**src/rtl/axi4lite_master.sv**
```systemverilog
// Single-outstanding AXI4-Lite initiator: one register command in, one AXI write or read out,
// result returned on a response channel. All outputs are registered.
module axi4lite_master #(
    parameter int ADDR_W  = 5,
    parameter int DATA_W  = 32,
    parameter int TIMEOUT = 256
) (
    input  logic                  m_axi_aclk,
    input  logic                  m_axi_areset,
    input  logic                  cmd_valid,
    output logic                  cmd_ready,
    input  logic                  cmd_write,
    input  logic [ADDR_W-1:0]     cmd_addr,
    input  logic [DATA_W-1:0]     cmd_wdata,
    input  logic [DATA_W/8-1:0]   cmd_wstrb,
    output logic                  rsp_valid,
    input  logic                  rsp_ready,
    output logic                  rsp_write,
    output logic [DATA_W-1:0]     rsp_rdata,
    output logic [1:0]            rsp_resp,
    output logic                  busy,
    output logic                  timeout_err,
    output logic [ADDR_W-1:0]     m_axi_awaddr,
    output logic                  m_axi_awvalid,
    input  logic                  m_axi_awready,
    output logic [DATA_W-1:0]     m_axi_wdata,
    output logic [DATA_W/8-1:0]   m_axi_wstrb,
    output logic                  m_axi_wvalid,
    input  logic                  m_axi_wready,
    input  logic [1:0]            m_axi_bresp,
    input  logic                  m_axi_bvalid,
    output logic                  m_axi_bready,
    output logic [ADDR_W-1:0]     m_axi_araddr,
    output logic                  m_axi_arvalid,
    input  logic                  m_axi_arready,
    input  logic [DATA_W-1:0]     m_axi_rdata,
    input  logic [1:0]            m_axi_rresp,
    input  logic                  m_axi_rvalid,
    output logic                  m_axi_rready
);
    localparam int STRB_W = DATA_W / 8;
    localparam int CNT_W  = (TIMEOUT > 1) ? $clog2(TIMEOUT + 1) : 1;
    localparam logic [CNT_W-1:0] CNT_MAX = CNT_W'(TIMEOUT);

    typedef enum logic [2:0] {IDLE, WR_REQ, WR_RESP, RD_REQ, RD_RESP, RSP} state_e;

    state_e              state_q, state_d;
    logic                cmd_ready_q, cmd_ready_d;
    logic                busy_q, busy_d;
    logic                awvalid_q, awvalid_d;
    logic                wvalid_q, wvalid_d;
    logic                bready_q, bready_d;
    logic                arvalid_q, arvalid_d;
    logic                rready_q, rready_d;
    logic                rsp_valid_q, rsp_valid_d;
    logic                rsp_write_q, rsp_write_d;
    logic [DATA_W-1:0]   rsp_rdata_q, rsp_rdata_d;
    logic [1:0]          rsp_resp_q, rsp_resp_d;
    logic [ADDR_W-1:0]   awaddr_q, awaddr_d;
    logic [ADDR_W-1:0]   araddr_q, araddr_d;
    logic [DATA_W-1:0]   wdata_q, wdata_d;
    logic [STRB_W-1:0]   wstrb_q, wstrb_d;
    logic [CNT_W-1:0]    cnt_q, cnt_d;
    logic                timeout_err_q, timeout_err_d;
    logic                waiting;

    always_ff @(posedge m_axi_aclk or posedge m_axi_areset) begin
        if (m_axi_areset) begin
            state_q       <= IDLE;
            cmd_ready_q   <= 1'b1;
            busy_q        <= 1'b0;
            awvalid_q     <= 1'b0;
            wvalid_q      <= 1'b0;
            bready_q      <= 1'b0;
            arvalid_q     <= 1'b0;
            rready_q      <= 1'b0;
            rsp_valid_q   <= 1'b0;
            rsp_write_q   <= 1'b0;
            rsp_rdata_q   <= '0;
            rsp_resp_q    <= '0;
            awaddr_q      <= '0;
            araddr_q      <= '0;
            wdata_q       <= '0;
            wstrb_q       <= '0;
            cnt_q         <= '0;
            timeout_err_q <= 1'b0;
        end else begin
            state_q       <= state_d;
            cmd_ready_q   <= cmd_ready_d;
            busy_q        <= busy_d;
            awvalid_q     <= awvalid_d;
            wvalid_q      <= wvalid_d;
            bready_q      <= bready_d;
            arvalid_q     <= arvalid_d;
            rready_q      <= rready_d;
            rsp_valid_q   <= rsp_valid_d;
            rsp_write_q   <= rsp_write_d;
            rsp_rdata_q   <= rsp_rdata_d;
            rsp_resp_q    <= rsp_resp_d;
            awaddr_q      <= awaddr_d;
            araddr_q      <= araddr_d;
            wdata_q       <= wdata_d;
            wstrb_q       <= wstrb_d;
            cnt_q         <= cnt_d;
            timeout_err_q <= timeout_err_d;
        end
    end

    always_comb begin
        state_d       = state_q;
        cmd_ready_d   = cmd_ready_q;
        busy_d        = busy_q;
        awvalid_d     = awvalid_q;
        wvalid_d      = wvalid_q;
        bready_d      = bready_q;
        arvalid_d     = arvalid_q;
        rready_d      = rready_q;
        rsp_valid_d   = rsp_valid_q;
        rsp_write_d   = rsp_write_q;
        rsp_rdata_d   = rsp_rdata_q;
        rsp_resp_d    = rsp_resp_q;
        awaddr_d      = awaddr_q;
        araddr_d      = araddr_q;
        wdata_d       = wdata_q;
        wstrb_d       = wstrb_q;
        cnt_d         = cnt_q;
        timeout_err_d = timeout_err_q;
        waiting       = 1'b0;

        unique case (state_q)
            IDLE: begin
                if (cmd_valid) begin
                    cmd_ready_d = 1'b0;
                    busy_d      = 1'b1;
                    rsp_write_d = cmd_write;
                    rsp_rdata_d = '0;
                    rsp_resp_d  = '0;
                    if (cmd_write) begin
                        awaddr_d  = cmd_addr;
                        wdata_d   = cmd_wdata;
                        wstrb_d   = cmd_wstrb;
                        awvalid_d = 1'b1;
                        wvalid_d  = 1'b1;
                        state_d   = WR_REQ;
                    end else begin
                        araddr_d  = cmd_addr;
                        arvalid_d = 1'b1;
                        state_d   = RD_REQ;
                    end
                end
            end
            WR_REQ: begin
                // A dropped valid marks its channel as already handshaken.
                waiting = 1'b1;
                if (awvalid_q && m_axi_awready) awvalid_d = 1'b0;
                if (wvalid_q && m_axi_wready)   wvalid_d  = 1'b0;
                if ((!awvalid_q || m_axi_awready) && (!wvalid_q || m_axi_wready)) begin
                    bready_d = 1'b1;
                    state_d  = WR_RESP;
                end
            end
            WR_RESP: begin
                waiting = 1'b1;
                if (m_axi_bvalid) begin
                    rsp_resp_d = m_axi_bresp;
                    bready_d   = 1'b0;
                    state_d    = RSP;
                end
            end
            RD_REQ: begin
                waiting = 1'b1;
                if (m_axi_arready) begin
                    arvalid_d = 1'b0;
                    rready_d  = 1'b1;
                    state_d   = RD_RESP;
                end
            end
            RD_RESP: begin
                waiting = 1'b1;
                if (m_axi_rvalid) begin
                    rsp_rdata_d = m_axi_rdata;
                    rsp_resp_d  = m_axi_rresp;
                    rready_d    = 1'b0;
                    state_d     = RSP;
                end
            end
            RSP: begin
                if (!rsp_valid_q) begin
                    rsp_valid_d = 1'b1;
                end else if (rsp_ready) begin
                    rsp_valid_d = 1'b0;
                    busy_d      = 1'b0;
                    cmd_ready_d = 1'b1;
                    state_d     = IDLE;
                end
            end
            default: state_d = IDLE;
        endcase

        if (state_d != state_q) begin
            cnt_d = '0;
        end else if (waiting && (TIMEOUT != 0) && (cnt_q != CNT_MAX)) begin
            cnt_d = cnt_q + 1'b1;
        end
        if ((TIMEOUT != 0) && (cnt_d == CNT_MAX)) timeout_err_d = 1'b1;
    end

    always_comb begin
        cmd_ready     = cmd_ready_q;
        busy          = busy_q;
        rsp_valid     = rsp_valid_q;
        rsp_write     = rsp_write_q;
        rsp_rdata     = rsp_rdata_q;
        rsp_resp      = rsp_resp_q;
        timeout_err   = timeout_err_q;
        m_axi_awaddr  = awaddr_q;
        m_axi_awvalid = awvalid_q;
        m_axi_wdata   = wdata_q;
        m_axi_wstrb   = wstrb_q;
        m_axi_wvalid  = wvalid_q;
        m_axi_bready  = bready_q;
        m_axi_araddr  = araddr_q;
        m_axi_arvalid = arvalid_q;
        m_axi_rready  = rready_q;
    end
endmodule

```
**config.mk**
```make
export PLATFORM = asap7
export DESIGN_NAME = axi4lite_master
export DESIGN_NICKNAME = d
export VERILOG_FILES = /design/src/rtl/axi4lite_master.sv
export SDC_FILE = /design/constraint.sdc
export NUM_CORES = 1
export LEC_CHECK = 0
export BUFFER_PORTS_ARGS = -buffer_cell BUFx2_ASAP7_75t_R
export CAP_MARGIN = 20
export CELL_PAD_IN_SITES_DETAIL_PLACEMENT = 1
export CELL_PAD_IN_SITES_GLOBAL_PLACEMENT = 1
export CORE_ASPECT_RATIO = 1.5
export CORE_MARGIN = 3
export CORE_UTILIZATION = 36
export CORNER = TC
export CTS_CLUSTER_DIAMETER = 30
export DETAILED_ROUTE_END_ITERATION = 6
export PLACE_DENSITY_LB_ADDON = 0.12
export SETUP_SLACK_MARGIN = 10.0
export SLEW_MARGIN = 10
export SYNTH_ARGS = -nofsm -noshare
export SYNTH_HDL_FRONTEND = slang
export SYNTH_SLANG_ARGS = --single-unit
```
**constraint.sdc**
```tcl
# times in ps, capacitances in fF
create_clock -name m_axi_aclk -period 520 [get_ports m_axi_aclk]
set_clock_uncertainty 15 [all_clocks]
set_input_delay 104 -clock m_axi_aclk [delete_from_list [all_inputs] [get_ports m_axi_aclk]]
set_output_delay 104 -clock m_axi_aclk [all_outputs]
set_load 1 [all_outputs]
```
==> results.ini, run 1 <==
[outcome]
outcome = completed

[detailed_routing]
dr_total_vias = 5363
ant_nets = 0
dr.pass1.iters = 4
top_layer = M5
drt-initial-drc-count = 109
drc = 0
route.layer.m2.wl_um = 684
wl_per_cell_um = 2.39
wl_m3_um = 919
routed_wl_mm = 2.09
viasPerCell = 6.14
m4WireLength_um = 331

[floorplanning]
start_util_pct = 36.7
coreArea_um2 = 189
dieHeight_um = 23.0
rows = 62
die_w_um = 17.3
dieArea_um2 = 398
io_pins = 177

[cts]
clock_latency_ps = 67
cts_tree = built
cts_resized = 0
ctsHoldBuffers = 0
clockRootBuffer = BUFx4
cts_sinks = 102
clk_pin_slew_ps = 30
cts_buffers = 9
htreeDepth = 3
post-cts-setup-buffer-count = 0
clock_path_buffers = 2

[critical_path]
worstPathMaxFanout = 15
crit_path_start_kind = register
worst_ep_required_time_ps = 559
critPathKind = reg -> reg
arrival_ps = 407
worstSetupEndpointType = register

[timing]
grt_setup_unrepaired = no
relSlewSlack_pct = 24.4
post-route-min-period_ps = 368
timing.fmax_mhz = 2720
finalHoldViolations = 0
whs_ps = 36.6
setup_viol = 0
tightestPinTransition_ps = 242
setup_tns_ps = 0
drv_slew = 0
finalCritPeriodShare_pct = 70.8

[global_route]
grt_pass1_vias = 5260
overflow = 0
grt_pass1_wl_mm = 3.09
grt_use_total_pct = 6.24
grt_start_max_net_pins = 53

[finish]
stdcell_area_um2 = 90.7
areaGrowthSynthToFinish_pct = 30.9
diodes = 0
drive_gt1_share_pct = 36.7
finish.net_count = 831

[logic_synthesis]
ys_seq_elements = 102
ys_top_cells_by_area = DFFASRHQNx1, AO21x1, OA21x2, INVx1, AND3x1
syn_avg_cell_area_um2 = 0.145
yosysTopAreaCellShare_pct = 55.8
synth_warnings = 1
yosysUniqueCellTypes = 32
synthCells = 478
synth_largest_area_cell = DFFASRHQNx1
syn-cell-area_um2 = 69.3
ys_seq_area_share_pct = 55.8

[place]
dp_hpwl_mm = 1.65
port_buffers = 176
place.gp.congestion = 0.552
place_area_um2 = 88.7

[pwr]
leakagePower_uw = 0.0618
max-vdd-ir-drop_mv = 4.42
finalPower_uw = 1050
p_per_area_nw_per_um2 = 11600

[hold_path]
hold_class = in -> reg

[job]
drv_cap = 0

## cell usage in the layout, fill, tap and decap left out, drive strengths merged, types with 5 or more instances in the layout
cell type | Yosys | routed
BUF | 26 | 195
AND4 | 5 | 5
OAI21 | 10 | 10
DFFASRHQN | 102 | 102
AO21 | 83 | 83
OR3 | 9 | 9
OA21 | 52 | 52
AND3 | 40 | 40
NOR2 | 5 | 5
INV | 101 | 102
AND2 | 10 | 10
TIEHI | 1 | 102
NAND2 | 8 | 8
## flip-flops by register name (all words and copies together) (netlist names), 2 cells and up
signal	flops
cnt_q	9
m_axi_araddr	5
m_axi_awaddr	5
m_axi_wdata	32
m_axi_wstrb	4
rsp_rdata	32
rsp_resp	2
state_q	3
## cell families after synthesis
kind of cell | Yosys count | share of synthesized area (%)
buf+inv | 127 | 9.23
simple gates | 84 | 11.3
flops | 102 | 55.8
other cells | 1 | 0.0631
xor+xnor | 4 | 0.947
compound gates | 160 | 22.7
## cells in the mapped netlist (all sizes together)
master,count
AO32,4
DFFASRHQN,102
BUF,26
OA22,1
AO21,83
OAI21,10
XNOR2,1
NAND2,8
AO31,1
AND3,40
AO221,1
AOI21,2
TIEHI,1
OR2,4
XOR2,3
INV,101
OA211,4
AND5,1
AOI22,1
NOR2,5
OR3,9
AND2,10
OA21,52
OAI22,1
OR4,2
AND4,5
## critical path: stages, from the launching register on
cell         delay (ps)
DFFASRHQNx1          93
AND2x4               39
XNOR2x1              56
OR3x2                63
OAI21x1              19
AND5x2               44
AO31x2               22
## report_power, final
group / internal [uW] / switching [uW]
Sequential: 349 / 42.3
Combinational: 257 / 258
Clock: 69.3 / 74.6
## per-layer routing
layer,track usage [%],vias to the layer above
M2,11.3,2972
M5,3.13,0
M6,0,0
M3,11.4,320
M4,5.16,90
M7,0,-
M1,-,1981
## through the flow
step	utilization (%)	worst slack [ps]	std cells
6_report	48.0	152	873
5_1_grt	48.0	140	873
4_1_cts	48.0	153	873
3_5_place_dp	46.9	151	857
3_3_place_gp	46.9	154	857
2_1_floorplan	-	12.1	579
## cell type report
cell class,count,area [um2]
Fill cell,1348,98.2
Sequential cell,102,38.7
Multi-Input combinational cell,248,24.2
Timing Repair Buffer,180,13.3
Tie cell,102,4.46
Inverter,101,4.45
Tap cell,124,3.62
Clock buffer,15,1.92
Clock inverter,1,0.0875
## worst paths after layout
check | startpoint | endpoint | slack (ps) | cells past startpoint
setup / recovery | state_q[0]$_DFF_PP0_ | timeout_err$_DFFE_PP0P_ | 152 | 6
hold / removal | m_axi_wready | m_axi_wvalid$_DFFE_PP0P_ | 37 | 2
setup reg to reg | state_q[0]$_DFF_PP0_ | timeout_err$_DFFE_PP0P_ | 152 | 6
hold reg to reg | m_axi_arvalid$_DFFE_PP0P_ | m_axi_arvalid$_DFFE_PP0P_ | 41 | 1
max in group asynchronous | m_axi_areset | cnt_q[7]$_DFF_PP0_ | 309 | 3
min in group asynchronous | m_axi_areset | m_axi_wdata[20]$_DFFE_PP0P_ | 45 | 2
Power figures use the tool's default switching activity.
==> run 2, diff against run 1 <==
- clock period: 520 -> 320 ps (I/O delays scaled with it)
==> results.ini, run 2 (synthesis gave the netlist of run 1 again) <==
[detailed_routing]
viasPerCell = 6.05  ; was 6.14
wl_per_cell_um = 2.32  ; was 2.39 um
drt-initial-drc-count = 136  ; was 109
dr.pass1.iters = 4  ; unchanged
drc = 0  ; unchanged
ant_nets = 0  ; unchanged
routed_wl_mm = 2.18  ; was 2.09 mm
dr_total_vias = 5674  ; was 5,363

[hold_path]
hp-start = m_axi_rvalid  ; was m_axi_wready
hold_path_depth = 3  ; was 2
min_to = m_axi_rready$_DFFE_PP0P_  ; was m_axi_wvalid$_DFFE_PP0P_
hold_class = in -> reg  ; unchanged

[critical_path]
critPathKind = reg -> reg  ; unchanged
worstSetupEndpointType = register  ; unchanged
worstPathMaxFanout = 6  ; was 15
crit-reg2reg-launch = state_q[1]$_DFF_PP0_  ; was state_q[0]$_DFF_PP0_
r2r_cells = 7  ; was 6
worst_ep_required_time_ps = 356  ; was 559 ps
rr_endpoint = timeout_err$_DFFE_PP0P_  ; unchanged
arrival_ps = 340  ; was 407 ps
crit_path_start_kind = register  ; unchanged
r2r_slack_ps = 16  ; was 152 ps

[cts]
cts_sinks = 102  ; unchanged
clk_pin_slew_ps = 29  ; was 30 ps
htreeDepth = 3  ; unchanged
cts_buffers = 9  ; unchanged
cts_tree = built  ; unchanged
clock_path_buffers = 2  ; unchanged
clockRootBuffer = BUFx4  ; unchanged
clock_latency_ps = 67  ; about the same

[finish]
layout_commonest_cell = BUFx2  ; unchanged
stdcell_area_um2 = 95.7  ; was 90.7 um2
finish.net_count = 896  ; was 831
areaGrowthSynthToFinish_pct = 38.1  ; was 30.9%
drive_gt1_share_pct = 42.0  ; was 36.7%
diodes = 0  ; unchanged
final_cell_mix = BUFx2, DFFASRHQNx1, TIEHIx1, INVx1, AO21x1  ; unchanged

[timing]
setup_viol = 0  ; unchanged
post-route-min-period_ps = 304  ; was 368 ps
relSlewSlack_pct = 64.7  ; was 24.4%
drv_slew = 0  ; unchanged
grt_setup_unrepaired = yes  ; was no
timing.fmax_mhz = 3290  ; was 2720 MHz
setup_tns_ps = 0  ; unchanged
finalHoldViolations = 0  ; unchanged
finalCritPeriodShare_pct = 95.0  ; was 70.8%
tightestPinTransition_ps = 113  ; was 242 ps

[floorplanning]
die_w_um = 17.3  ; unchanged
rows = 62  ; unchanged
start_util_pct = 36.7  ; unchanged
dieHeight_um = 23.0  ; unchanged
io_pins = 177  ; unchanged
coreArea_um2 = 189  ; unchanged
dieArea_um2 = 398  ; unchanged

[pwr]
max-vdd-ir-drop_mv = 6.96  ; was 4.42 mV
p_per_area_nw_per_um2 = 18300  ; was 11,600 nW/um2
leakagePower_uw = 0.0679  ; was 0.0618 uW

[place]
place.gp.congestion = 0.547  ; was 0.552
dp_hpwl_mm = 1.75  ; was 1.65 mm
place_area_um2 = 90.4  ; was 88.7 um2
port_buffers = 176  ; unchanged

[global_route]
overflow = 0  ; unchanged
grt_pass1_vias = 5806  ; was 5,260
grt_pass1_wl_mm = 3.19  ; was 3.09 mm
grt_use_total_pct = 6.39  ; was 6.24%
grt_start_max_net_pins = 44  ; was 53

[outcome]
outcome = completed  ; unchanged

[job]
drv_cap = 0  ; unchanged

[run 2: cell type report]
type	instances	area [um2]
clock buffers	12	1.27
clock inverters	4	0.365
fillers	1383	93.2
inverters	101	4.46
multi-input cells	248	24.3
flip-flops and latches	102	38.7
well taps	124	3.62
tie cells	102	4.46
repair buffers	245	18.6
[run 2: how the worst max path moves through the flow]
stage / from / slack (ps) / cells after the start / endpoint
after CTS: state_q[1]$_DFF_PP0_ / 12 / 6 / cnt_q[4]$_DFF_PP0_
after global placement: state_q[2]$_DFF_PP0_ / 20 / 6 / cnt_q[2]$_DFF_PP0_
after floorplan: cnt_q[0]$_DFF_PP0_ / 9 / 6 / timeout_err$_DFFE_PP0P_
final: state_q[1]$_DFF_PP0_ / 16 / 7 / timeout_err$_DFFE_PP0P_
after detailed placement: state_q[2]$_DFF_PP0_ / 14 / 6 / cnt_q[4]$_DFF_PP0_
after global routing: state_q[1]$_DFF_PP0_ / 7 / 6 / timeout_err$_DFFE_PP0P_
[run 2: per-layer routing]
layer | wire, um | GRT usage [%] | vias to the layer above | part of all wire (%)
M7 | 0 | 0 | - | 0
M6 | 0 | 0 | 0 | 0
M5 | 229 | 4.32 | 0 | 11
M4 | 299 | 4.56 | 121 | 14
M3 | 1020 | 12.8 | 298 | 47
M2 | 623 | 9.89 | 3143 | 29
M1 | - | - | 2112 | -
[run 2: per-stage QoR]
step / hold WS (ps) / worst slack, ps / total power [uW] / cells / utilization (%)
2_1_floorplan: 40.2 / 9.17 / 1240 / 579 / -
3_3_place_gp: 42.2 / 19.9 / 1530 / 874 / 47.9
3_5_place_dp: 42.0 / 13.5 / 1550 / 874 / 47.9
4_1_cts: 0.0138 / 12.0 / 1760 / 929 / 50.2
5_1_grt: 3.04 / 6.92 / 1830 / 938 / 50.7
6_report: 6.52 / 15.9 / 1750 / 938 / 50.7
[run 2: critical path, stage by stage (launching register included)]
cell and delay (ps):
DFFASRHQNx1 79, AND2x4 33, XNOR2x1 32, BUFx3 32, NOR2x1 14, AO32x1 25, AND4x1 34, AO31x2 23
[run 2: power breakdown]
part	switching [uW]	total, uW	leakage, uW	internal [uW]
combinational	448	920	0.0488	473
sequential	59.5	626	0.0172	567
clock	129	205	0.00195	76.7
total	636	1750	0.0679	1120
[run 2: timing repair]
item	CTS	global route
endpoints found under the hold margin	47	7
cloned	0	0
setup buffers	1	4
hold buffers	38	5
pin swaps	0	6
gates resized for setup	0	3
endpoints found under the setup margin	3	9
